`src/rtl/lvl1_scan_ctrl_pkg.sv`:
```
// lvl1_scan_pkg: op codes, FSM states and default widths for the lvl1 scan sequencer
package lvl1_scan_pkg;
  localparam int DEF_STATE_W = 16;
  localparam int DEF_LEN_W = 16;
  typedef enum logic [1:0] {OP_NOP = 2'b00, OP_RUN = 2'b01, OP_CAPTURE = 2'b10, OP_INJECT = 2'b11} op_t;
  typedef enum logic [1:0] {S_IDLE, S_RUN, S_SHIFT, S_RESP} state_t;
endpackage

```
`src/rtl/lvl1_scan_ctrl_if.sv`:
```
// lvl1_scan_ctrl_if: host command and response channels of the lvl1 scan sequencer
interface lvl1_scan_ctrl_if
  import lvl1_scan_pkg::*;
#(
  parameter int STATE_W = DEF_STATE_W,
  parameter int LEN_W = DEF_LEN_W
);
  logic cmd_valid;
  logic cmd_ready;
  op_t cmd_op;
  logic [LEN_W-1:0] cmd_len;
  logic [STATE_W-1:0] cmd_data;
  logic rsp_valid;
  logic rsp_ready;
  logic [STATE_W-1:0] rsp_data;
  modport master (
    output cmd_valid, cmd_op, cmd_len, cmd_data, rsp_ready,
    input cmd_ready, rsp_valid, rsp_data
  );
  modport slave (
    input cmd_valid, cmd_op, cmd_len, cmd_data, rsp_ready,
    output cmd_ready, rsp_valid, rsp_data
  );
endinterface

```
`src/rtl/lvl1_scan_ctrl_step_cnt.sv`:
```
// lvl1_step_cnt: loadable down-counter with zero flag, shared by RUN and SHIFT phases
module lvl1_step_cnt #(
  parameter int W = 16
) (
  input logic clk,
  input logic rst,
  input logic load,
  input logic [W-1:0] load_val,
  input logic dec,
  output logic zero
);
  logic [W-1:0] cnt;
  always_ff @(posedge clk) begin
    if (!rst) cnt <= '0;
    else if (load) cnt <= load_val;
    else if (dec && !zero) cnt <= cnt - 1'b1;
  end
  assign zero = cnt == '0;
endmodule

```
`src/rtl/lvl1_scan_ctrl.sv`:
```
// lvl1_scan_ctrl: runs, captures or injects the lvl1 datapath state on host command
module lvl1_scan_ctrl
  import lvl1_scan_pkg::*;
#(
  parameter int STATE_W = DEF_STATE_W,
  parameter int LEN_W = DEF_LEN_W
) (
  input logic clk,
  input logic rst,
  lvl1_scan_ctrl_if.slave bus,
  output logic dp_en,
  output logic dp_scan_en,
  output logic dp_scan_in,
  input logic dp_scan_out,
  output logic busy
);
  state_t state, state_n;
  op_t op;
  logic [STATE_W-1:0] sh, cap;
  logic accept, dec, zero;
  logic [LEN_W-1:0] load_val;
  assign accept = state == S_IDLE && bus.cmd_valid;
  // counter is preloaded with count-1 so the enable spans exactly the requested cycles
  assign load_val = bus.cmd_op == OP_RUN ? bus.cmd_len - 1'b1 : LEN_W'(STATE_W - 1);
  assign dec = (state == S_RUN || state == S_SHIFT) && !zero;
  lvl1_step_cnt #(.W(LEN_W)) u_cnt (
    .clk(clk),
    .rst(rst),
    .load(accept),
    .load_val(load_val),
    .dec(dec),
    .zero(zero)
  );
  always_comb begin
    state_n = state;
    case (state)
      S_IDLE: if (bus.cmd_valid) state_n = bus.cmd_op == OP_RUN && bus.cmd_len != '0 ? S_RUN :
                                          bus.cmd_op inside {OP_CAPTURE, OP_INJECT} ? S_SHIFT : S_RESP;
      S_RUN, S_SHIFT: if (zero) state_n = S_RESP;
      S_RESP: if (bus.rsp_ready) state_n = S_IDLE;
      default: state_n = S_IDLE;
    endcase
  end
  always_ff @(posedge clk) begin
    if (!rst) begin
      state <= S_IDLE;
      op <= OP_NOP;
      sh <= '0;
      cap <= '0;
      dp_en <= 1'b0;
      dp_scan_en <= 1'b0;
    end else begin
      state <= state_n;
      dp_en <= state_n == S_RUN;
      dp_scan_en <= state_n == S_SHIFT;
      if (accept) begin
        op <= bus.cmd_op;
        sh <= bus.cmd_data;
        cap <= '0;
      end else if (dp_scan_en) begin
        sh <= {sh[STATE_W-2:0], 1'b0};
        cap <= {cap[STATE_W-2:0], dp_scan_out};
      end
    end
  end
  // capture rotates the chain so the datapath ends unchanged
  assign dp_scan_in = op == OP_CAPTURE ? dp_scan_out : sh[STATE_W-1];
  assign bus.cmd_ready = state == S_IDLE;
  assign bus.rsp_valid = state == S_RESP;
  assign bus.rsp_data = bus.rsp_valid ? cap : '0;
  assign busy = state != S_IDLE;
endmodule

```
`src/flat_wrapper.sv`:
```
// flat-port wrapper written by rule: the top's interface ports become plain ports
module lvl1_scan_ctrl_flat import lvl1_scan_pkg::*;
#(
  parameter int STATE_W = DEF_STATE_W,
  parameter int LEN_W = DEF_LEN_W
)
  (clk, rst, dp_en, dp_scan_en, dp_scan_in, dp_scan_out, busy, bus_cmd_valid, bus_cmd_op, bus_cmd_len, bus_cmd_data, bus_rsp_ready, bus_cmd_ready, bus_rsp_valid, bus_rsp_data);
  lvl1_scan_ctrl_if #(.STATE_W(STATE_W), .LEN_W(LEN_W)) bus_i ();
  input logic clk;
  input logic rst;
  output logic dp_en;
  output logic dp_scan_en;
  output logic dp_scan_in;
  input logic dp_scan_out;
  output logic busy;
  input wire logic [$bits(bus_i.cmd_valid)-1:0] bus_cmd_valid;
  input wire logic [$bits(bus_i.cmd_op)-1:0] bus_cmd_op;
  input wire logic [$bits(bus_i.cmd_len)-1:0] bus_cmd_len;
  input wire logic [$bits(bus_i.cmd_data)-1:0] bus_cmd_data;
  input wire logic [$bits(bus_i.rsp_ready)-1:0] bus_rsp_ready;
  output wire logic [$bits(bus_i.cmd_ready)-1:0] bus_cmd_ready;
  output wire logic [$bits(bus_i.rsp_valid)-1:0] bus_rsp_valid;
  output wire logic [$bits(bus_i.rsp_data)-1:0] bus_rsp_data;
  assign bus_i.cmd_valid = bus_cmd_valid;
  assign bus_i.cmd_op = bus_cmd_op;
  assign bus_i.cmd_len = bus_cmd_len;
  assign bus_i.cmd_data = bus_cmd_data;
  assign bus_i.rsp_ready = bus_rsp_ready;
  assign bus_cmd_ready = bus_i.cmd_ready;
  assign bus_rsp_valid = bus_i.rsp_valid;
  assign bus_rsp_data = bus_i.rsp_data;
  lvl1_scan_ctrl #(.STATE_W(STATE_W), .LEN_W(LEN_W)) u_core (.clk(clk), .rst(rst), .bus(bus_i), .dp_en(dp_en), .dp_scan_en(dp_scan_en), .dp_scan_in(dp_scan_in), .dp_scan_out(dp_scan_out), .busy(busy));
endmodule
```
`config.mk`:
```
export PLATFORM = asap7
export DESIGN_NAME = lvl1_scan_ctrl_flat
export DESIGN_NICKNAME = d
export VERILOG_FILES = /design/src/rtl/lvl1_scan_ctrl_pkg.sv /design/src/rtl/lvl1_scan_ctrl_if.sv /design/src/rtl/lvl1_scan_ctrl_step_cnt.sv /design/src/rtl/lvl1_scan_ctrl.sv /design/src/flat_wrapper.sv
export SDC_FILE = /design/constraint.sdc
export NUM_CORES = 1
export LEC_CHECK = 0
export ABC_AREA = 0
export BUFFER_PORTS_ARGS = -buffer_cell BUFx2_ASAP7_75t_R
export CAP_MARGIN = 20
export CORE_ASPECT_RATIO = 1.25
export CORE_UTILIZATION = 55
export CORNER = TC
export DETAILED_ROUTE_END_ITERATION = 8
export HOLD_SLACK_MARGIN = 8.0
export PLACE_DENSITY_LB_ADDON = 0.12
export SYNTH_ARGS = -nofsm -noshare
export SYNTH_HDL_FRONTEND = slang
export SYNTH_SLANG_ARGS = --single-unit
export TNS_END_PERCENT = 50
```
`constraint.sdc`:
```
# times in ps, capacitances in fF
create_clock -name clk -period 350 [get_ports clk]
set_input_delay 70 -clock clk [delete_from_list [all_inputs] [get_ports clk]]
set_output_delay 70 -clock clk [all_outputs]
set_load 5 [all_outputs]
```
==> metrics.csv, run 1 <==
stage,metric,value,unit
final_layout,area_delta_synth_final,12.9,%
route,ant_nets,0,
grt,grt.overflow.total,0,
yosys,yosys_warnings,1,
yosys,async_flop_share,0,
timing,setup_viol,0,
route,wl_m3,476,um
yosys,syn_inst,386,
floorplan,initial_core_util,0.567,
final_layout,final.fill_count,537,
power,power_switching,0.234,mW
floorplan,core_region_area,85.3,sq um
place,port_buffers,60,
place,gp_congestion,0.572,
status,status,finished clean,
floorplan,die_h,12.5,um
yosys,synth_top_cell_by_area,DFFHQNx1,
clocking,ctsHoldBuffers,0,
route,wl_per_cell,1.80,um
route,wl_m4,74,um
final_layout,final_common_cell,BUFx2,
place,dp_slack,35.5,ps
yosys,ys.flop_type,DFFHQNx1,
critical_path,cp-end-kind,output pin,
run,cap_viol_max_count,0,
route,routed_wirelength,921,um
clocking,htreeDepth,2,
final_layout,nNetsFinal,475,
final_layout,multiInputGateArea,28.6,sq um
route,via_count,3623,
power,power_frac_comb,0.450,
route,drc,0,
power,pwr-share-seq,0.406,
clocking,cts-root-buf,BUFx2,
critical_path,r2r-start,u_core.u_cnt.cnt[12],
critical_path,required,280,ps
timing,period_needed,335,ps
yosys,synth_fp_nets,425,
critical_path,crit_fanout,17,
clocking,clk_pin_slew,53,ps
timing,finalHoldViolations,0,
timing,skew,7.66,ps
clocking,clkSinkCount,54,
critical_path,reg2reg_to,u_core.u_cnt.cnt[11],
timing,fin_crit_sh,0.957,
grt,grt_pass1_wl,1.52,mm
floorplan,dieArea,130,sq um
final_layout,num_antenna_cells,0,
timing,slew_violations,0,
yosys,ys_seq_area_frac,0.325,
critical_path,reg2reg_slack,28,ps
power,power_density,11700,nW/um^2
clocking,cts_setup_buffers,0,
power,clockPowerShare,0.144,
critical_path,critical_path_class,flip-flop to output pin,
yosys,yosysUniqueCellTypes,39,
timing,layout_setup_ws,15.2,ps
route,first_pass_iters,4,
clocking,cts_buffers,5,
critical_path,crit_end,bus_rsp_data[1],
power,p_sw_frac,0.367,
yosys,synth_area_leaders,"DFFHQNx1 33%, OA211x2 9.9%, NAND2x1 8.1%",
timing,worst_pin_slew,108,ps
grt,grtUsageTotal,0.0892,
floorplan,die_w,10.4,um
critical_path,startpoint,u_core.state[1],
power,vdd_drop_max,3.12,mV
final_layout,drive_gt1_frac,0.407,
grt,grt_pass1_vias,3407,
yosys,synth_area,48.4,sq um
floorplan,placement_rows,38,
route,drtIter0Drc,85,
final_layout,regArea,15.8,sq um
min_path,min_from,bus_cmd_len[0],
critical_path,arrival,265,ps
timing,tns,0,ps
yosys,synth_top_area_share,0.325,
route,wl_m2,341,um
critical_path,critPathLaunchType,flip-flop,
route,viasPerCell,7.06,
clocking,tritoncts,built,
timing,fmax,2.99,GHz
min_path,hp-class,input port to flip-flop,
yosys,ys_ff_latch,54,
floorplan,num_io_pins,61,
clocking,clock_path_buffers,2,
critical_path,reg2reg_depth,5,
power,p_int,0.404,mW
final_layout,layout_common_cells,"65 x BUFx2, 53 x DFFHQNx1, 45 x NAND2x1, 41 x OA211x2, 40 x INVx1",
clocking,clock_latency,62,ps
grt,grt_start_max_net_pins,38,
place,hpwl,689,um
yosys,synth_area_per_cell,0.125,sq um
timing,rsz0062_at_grt,false,
timing,slew_headroom,0.664,
power,leakage,45.8,nW
## flip-flops by register name, summed over array words and instances (netlist names)
name               cells
u_core.dp_scan_en      1
u_core.dp_en           1
u_core.u_cnt.cnt      16
u_core.state           2
u_core.cap            16
u_core.op              2
u_core.sh             16
## power groups by stage
stage	Sequential [mW]	Combinational, mW	Clock (mW)
after floorplan	0.263	0.252	0
after global placement	0.268	0.284	0
after detailed placement	0.268	0.286	0
after CTS	0.259	0.287	0.0930
after global routing	0.262	0.301	0.0983
final	0.259	0.287	0.0921
## layout make-up
class,instances,area share
clock buffers,6,0.0104
clock inverters,2,0.00347
inverters,40,0.0320
multi-input cells,263,0.524
flip-flops and latches,54,0.288
well taps,76,0.0406
repair buffers,72,0.101
## worst min-delay path by stage
stage	to	cells after the start
after floorplan	u_core.op[1]	1
after global placement	u_core.op[1]	1
after detailed placement	u_core.op[1]	1
after CTS	u_core.u_cnt.cnt[0]	2
after global routing	u_core.u_cnt.cnt[0]	2
final	u_core.u_cnt.cnt[0]	2
## what timing repair did
action,4_1_cts,5_1_grt
gates resized for setup,1,1
cloned,0,0
endpoints found under the setup margin,13,6
## synth_stat cells, drive strengths merged (3+ instances only)
cell / number
OA211: 41
NAND3: 3
AOI211: 5
AND3: 10
OAI21: 4
AO32: 5
BUF: 29
AO221: 3
AND2: 24
OR3: 9
OR5: 4
INV: 40
NOR2: 19
AND4: 9
XNOR2: 7
DFFHQN: 54
OR4: 7
AO21: 25
AOI21: 5
NAND2: 45
OA21: 11
XOR2: 4
NOR3: 7
## worst max-delay path, stage by stage, from the launching register on
cell and delay [ps]:
DFFHQNx2 89, OR2x4 61, NOR2x1 16, BUFx2 30
## metal layers
layer  global-route usage  part of all wire  vias to the layer above
M1                      -                 -                     1457
M2                  0.181              0.37                     1921
M3                  0.197              0.52                      211
M4                 0.0263             0.080                       34
M5                 0.0254             0.031                        0
M6                      0                 0                        0
M7                      0                 0                        -
## per-stage QoR
step / hold slack, ps / util / cell area, sq um / power [mW] / std cells
CTS: 27.0 / 0.640 / 54.6 / 0.639 / 513
global placement: 59.0 / 0.631 / 53.8 / 0.552 / 505
finish: 27.3 / 0.640 / 54.6 / 0.639 / 513
global route: 24.9 / 0.640 / 54.6 / 0.661 / 513
detailed placement: 59.9 / 0.631 / 53.8 / 0.554 / 505
floorplan: 57.5 / - / 48.4 / 0.515 / 386
## kinds of logic after synthesis
group	Yosys count	share of synthesized area
buf+inv	69	0.0843
compound gates	111	0.271
xor+xnor	11	0.0367
simple gates	141	0.282
flops	54	0.325
Note: power is estimated with default switching activity, not from simulation.
==> run 2, diff against run 1 <==
Settings changed: SYNTH_HIERARCHICAL from default to 1, SYNTH_MINIMUM_KEEP_SIZE from default to 0.
==> metrics.csv, run 2 <==
stage,metric,value,unit
status,status,finished clean,
critical_path,cpMaxStageDelayCell,DFFHQNx1,
power,power_density,11900,nW/um^2
yosys,ys.flop_type,DFFHQNx1,
route,drtIter0Drc,87,
critical_path,crit_path_cell_trace,AND4x1 > AND4x1 > AND2x2 > INVx2 > AND2x2 > AND2x4 > NAND3x1 > OR3x1 > XOR2x2 > OA21x2,
timing,worst_pin_slew,114,ps
power,clockPowerShare,0.137,
place,hpwl,651,um
floorplan,core_region_area,86.4,sq um
final_layout,area_delta_synth_final,12.6,%
grt,grt.overflow.total,0,
clocking,htreeDepth,2,
power,p_int,0.417,mW
timing,slew_violations,0,
place,port_buffers,60,
clocking,cts_buffers,5,
power,leakage,50.7,nW
grt,grt_pass1_vias,3463,
timing,slew_headroom,0.644,
timing,skew,6.43,ps
route,first_pass_iters,4,
yosys,async_flop_share,0,
clocking,clock_latency,60,ps
yosys,synth_area_leaders,"DFFHQNx1 32%, OA211x2 8.7%, AND2x2 8.7%",
critical_path,crit_fanout,7,
yosys,yosysMostFrequentCell,DFFHQNx1,
route,routed_wirelength,864,um
yosys,synthTopCellsByCount,"54 x DFFHQNx1, 49 x AND2x2, 48 x INVx1",
power,power_frac_comb,0.471,
route,ant_nets,0,
run,cap_viol_max_count,0,
final_layout,drive_gt1_frac,0.460,
clocking,cts_setup_buffers,0,
critical_path,required,398,ps
final_layout,nNetsFinal,508,
yosys,syn_inst,419,
floorplan,num_io_pins,61,
power,p_sw_frac,0.369,
yosys,synth_area,49.4,sq um
clocking,tritoncts,built,
place,dp_slack,13.4,ps
grt,grtUsageTotal,0.0830,
floorplan,dieArea,132,sq um
timing,layout_setup_ws,17.2,ps
grt,grt_pass1_wl,1.49,mm
clocking,clock_path_buffers,2,
clocking,cts.repair.resized,1,
power,pwr-share-seq,0.391,
floorplan,die_w,10.5,um
min_path,hp-class,input port to flip-flop,
yosys,ys_ff_latch,54,
floorplan,die_h,12.6,um
clocking,cts-root-buf,BUFx2,
critical_path,arrival,381,ps
place,gp_congestion,0.525,
yosys,yosys_warnings,34,
route,drc,0,
yosys,yosysUniqueCellTypes,31,
final_layout,final.fill_count,518,
timing,tns,0,ps
power,vdd_drop_max,2.80,mV
critical_path,cp-end-kind,flip-flop,
floorplan,placement_rows,38,
timing,fmax,3.01,GHz
route,via_count,3597,
timing,finalHoldViolations,0,
clocking,clkSinkCount,54,
timing,setup_viol,0,
timing,fin_crit_sh,0.951,
grt,grt_start_max_net_pins,45,
final_layout,layout_common_cells,"66 x BUFx2, 54 x DFFHQNx1, 48 x AND2x2, 47 x NAND2x1, 45 x INVx1",
timing,period_needed,333,ps
yosys,synth_top_area_share,0.319,
route,wl_per_cell,1.58,um
clocking,clk_pin_slew,47,ps
yosys,synth_area_per_cell,0.118,sq um
yosys,synth_fp_nets,458,
final_layout,final_common_cell,BUFx2,
critical_path,cpPeakStageDelay,72,ps
critical_path,critPathLaunchType,flip-flop,
final_layout,multiInputGateArea,29.1,sq um
final_layout,reg_top3,"u_core/cap: 16 flops, u_core/sh: 16 flops, u_core/u_cnt/cnt: 16 flops",
critical_path,critical_path_class,flip-flop to flip-flop,
yosys,ys_seq_area_frac,0.319,
final_layout,regArea,15.7,sq um
floorplan,initial_core_util,0.571,
yosys,synth_top_cell_by_area,DFFHQNx1,
power,power_switching,0.244,mW
clocking,ctsHoldBuffers,0,
final_layout,num_antenna_cells,0,
timing,rsz0062_at_grt,false,
route,viasPerCell,6.59,
timing,hold_ws,29.4,ps
==> run 2: cell types whose count changed after synthesis, moves of 8 or more <==
cell     delta
AND2x2     +25
AO21x1     -19
INVx1       +8
OR3x1      +13
OA21x2     +18
AOI21x1     +8
NOR2x1     -11
==> run 2: through the flow <==
| stage | util | instances | area, sq um | total power, mW |
|---|---|---|---|---|
| 4_1_cts | 0.643 | 546 | 55.6 | 0.663 |
| 3_3_place_gp | 0.634 | 538 | 54.8 | 0.576 |
| 5_1_grt | 0.643 | 546 | 55.6 | 0.685 |
| 6_report | 0.643 | 546 | 55.6 | 0.661 |
| 2_1_floorplan | - | 419 | 49.6 | 0.548 |
| 3_5_place_dp | 0.634 | 538 | 54.8 | 0.578 |
==> run 2: area by class of cell <==
type | count | share of cell area
multi-input cells | 287 | 0.524
flip-flops and latches | 54 | 0.283
repair buffers | 73 | 0.100
well taps | 76 | 0.0399
inverters | 48 | 0.0386
clock buffers | 8 | 0.0136
==> run 2: metal layers <==
metal / vias up / share of wire / wire length, um / track usage
M7: - / 0 / 0 / 0
M6: 0 / 0 / 0 / 0
M5: 0 / 0.035 / 30 / 0.0284
M4: 33 / 0.073 / 63 / 0.0238
M3: 148 / 0.50 / 433 / 0.167
M2: 1902 / 0.39 / 337 / 0.185
M1: 1514 / - / - / -
==> run 2: worst max-delay path, delay by kind of cell, from the launching register on <==
family / cells / cell delay, ps
XOR/XNOR: 1 / 24
flip-flops: 1 / 72
buffers and inverters: 1 / 9
AND/OR/NAND/NOR: 7 / 195
AO/OA/AOI/OAI: 1 / 20
==> run 2: worst paths after layout <==
kind	start	to	slack [ps]	depth (start not counted)
min reg2reg	u_core/sh[0]	u_core/sh[0]	67	2
min	bus_cmd_data[0]	u_core/sh[0]	29	3
max	u_core/u_cnt/cnt[11]	u_core/u_cnt/cnt[9]	17	10
max reg2reg	u_core/u_cnt/cnt[11]	u_core/u_cnt/cnt[9]	17	10
==> run 2: cells by family after synthesis <==
logic type | Yosys count | synth area share
xor gates and xnor gates | 9 | 0.0295
and+or+nand+nor | 177 | 0.329
buffers and inverters | 78 | 0.0930
AOI/OAI and AO/OA | 101 | 0.230
DFF | 54 | 0.319
==> run 2: power by group through the flow <==
stage / logic [mW] / clock network [mW] / registers, mW
after floorplan: 0.282 / 0 / 0.265
after global placement: 0.309 / 0 / 0.267
after detailed placement: 0.311 / 0 / 0.267
after CTS: 0.312 / 0.0915 / 0.259
after global routing: 0.327 / 0.0972 / 0.261
final: 0.312 / 0.0906 / 0.259
==> run 3, diff against run 2 <==
Clock period 350 ps to 320 ps, I/O delays scaled along.
==> metrics.csv, run 3 (synthesis gave the netlist of run 2 again) <==
stage,metric,value,unit
status,status,finished clean,
final_layout,num_antenna_cells,0,
critical_path,reg2reg_slack,10,ps
critical_path,required,256,ps
timing,hold_ws,20.5,ps
min_path,whs_path_depth,3,
min_path,min_from,bus_cmd_data[0],
place,port_buffers,60,
clocking,htreeDepth,2,
grt,grt_pass1_vias,3643,
route,drtIter0Drc,98,
timing,fin_crit_sh,0.981,
grt,grt.overflow.total,0,
floorplan,num_io_pins,61,
timing,period_needed,314,ps
floorplan,die_w,10.5,um
final_layout,drive_gt1_frac,0.482,
clocking,tritoncts,built,
grt,grt_start_max_net_pins,45,
route,wl_m3,472,um
timing,setup_viol,0,
floorplan,placement_rows,38,
route,wl_m2,358,um
place,hpwl,707,um
final_layout,final_common_cell,DFFHQNx1,
timing,skew,5.87,ps
timing,worst_pin_slew,87.6,ps
route,first_pass_iters,3,
clocking,cts-root-buf,BUFx2,
final_layout,area_delta_synth_final,17.5,%
final_layout,final_util,0.671,
timing,fmax,3.19,GHz
route,via_count,3749,
critical_path,reg2reg_depth,10,
min_path,hp-class,input port to flip-flop,
critical_path,reg2reg_to,u_core/u_cnt/cnt[9],
timing,slew_headroom,0.726,
run,cap_viol_max_count,0,
grt,grt_pass1_wl,1.55,mm
critical_path,critPathLaunchType,flip-flop,
timing,slew_violations,0,
grt,grtUsageTotal,0.0872,
timing,rsz0062_at_grt,true,
clocking,clk_pin_slew,52,ps
clocking,clkSinkCount,54,
power,leakage,56.5,nW
place,gp_congestion,0.526,
route,wl_per_cell,1.64,um
final_layout,layout_common_cells,"54 x DFFHQNx1, 52 x BUFx2, 47 x AND2x2, 47 x NAND2x1, 45 x INVx1",
critical_path,cp-end-kind,output pin,
clocking,cts_buffers,5,
power,power_density,12700,nW/um^2
min_path,worstHoldEndpoint,u_core/sh[0],
route,ant_nets,0,
critical_path,arrival,250,ps
final_layout,final.fill_count,504,
power,vdd_drop_max,3.26,mV
final_layout,nNetsFinal,528,
critical_path,r2r-start,u_core/u_cnt/cnt[9],
final_layout,reg_top3,"u_core/cap: 16 flops, u_core/sh: 16 flops, u_core/u_cnt/cnt: 16 flops",
floorplan,dieArea,132,sq um
critical_path,crit_fanout,18,
clocking,clock_latency,63,ps
route,drc,0,
clocking,clock_path_buffers,2,
critical_path,critical_path_class,flip-flop to output pin,
floorplan,initial_core_util,0.571,
floorplan,core_region_area,86.4,sq um
clocking,ctsHoldBuffers,0,
floorplan,die_h,12.6,um
route,routed_wirelength,926,um
route,viasPerCell,6.62,
route,wl_m4,65,um
timing,finalHoldViolations,0,
[run 3: cell types whose count changed in the layout (fill, tap and decap cells not counted), sizes merged]
cell | before | now
BUF | 81 | 98
INV | 48 | 51
[run 3: worst max path at each step]
stage          cells past startpoint                 from                    to  slack (ps)
3_3_place_gp                      10  u_core/u_cnt/cnt[9]  u_core/u_cnt/cnt[14]           4
5_1_grt                            4      u_core/state[1]       bus_rsp_data[3]          -6
2_1_floorplan                     12  u_core/u_cnt/cnt[3]  u_core/u_cnt/cnt[14]         -37
4_1_cts                            4      u_core/state[1]       bus_rsp_data[2]           2
6_report                           4      u_core/state[1]       bus_rsp_data[3]           6
3_5_place_dp                      10  u_core/u_cnt/cnt[9]  u_core/u_cnt/cnt[14]          -2
[run 3: metrics by stage]
step           setup WS [ps]  TNS [ps]  cell area (sq um)  instances  total power [mW]
6_report                6.10         0               58.0        566             0.739
3_5_place_dp           -2.07     -2.07               56.3        555             0.650
5_1_grt                -5.56     -16.2               58.0        566             0.764
2_1_floorplan          -36.6      -384               49.6        419             0.599
3_3_place_gp            3.77         0               56.3        555             0.646
4_1_cts                 1.77         0               57.2        565             0.737
[run 3: repair_timing]
item | CTS | global route
pin swaps | 0 | 19
setup buffers | 2 | 1
gates resized for setup | 3 | 31
setup endpoints to repair | 18 | 18
[run 3: worst max-delay path, cell delays in order (launching register included)]
cell      delay (ps)
DFFHQNx1          65
BUFx3             27
NOR2x2            28
AND2x2            34
BUFx2             27
[run 3: layer usage]
layer | share of wire | vias up | global-route usage
M4 | 0.070 | 28 | 0.0278
M6 | 0 | 0 | 0
M2 | 0.39 | 2008 | 0.180
M3 | 0.51 | 159 | 0.187
M7 | 0 | - | 0
M1 | - | 1554 | -
M5 | 0.031 | 0 | 0.0275
[run 3: where the power goes]
| group | switching, mW | internal (mW) |
|---|---|---|
| Clock | 0.0695 | 0.0210 |
| Combinational | 0.193 | 0.180 |
| Sequential | 0.0207 | 0.255 |
[run 3: layout make-up]
type                            instances  area [sq um]  area share
Multi-Input combinational cell        287          29.2       0.503
Sequential cell                        54          15.7       0.271
Timing Repair Buffer                   93          8.06       0.139
Tap cell                               76          2.22      0.0382
Inverter                               48          2.17      0.0374
Clock buffer                            5         0.365     0.00628
Clock inverter                          3         0.248     0.00427
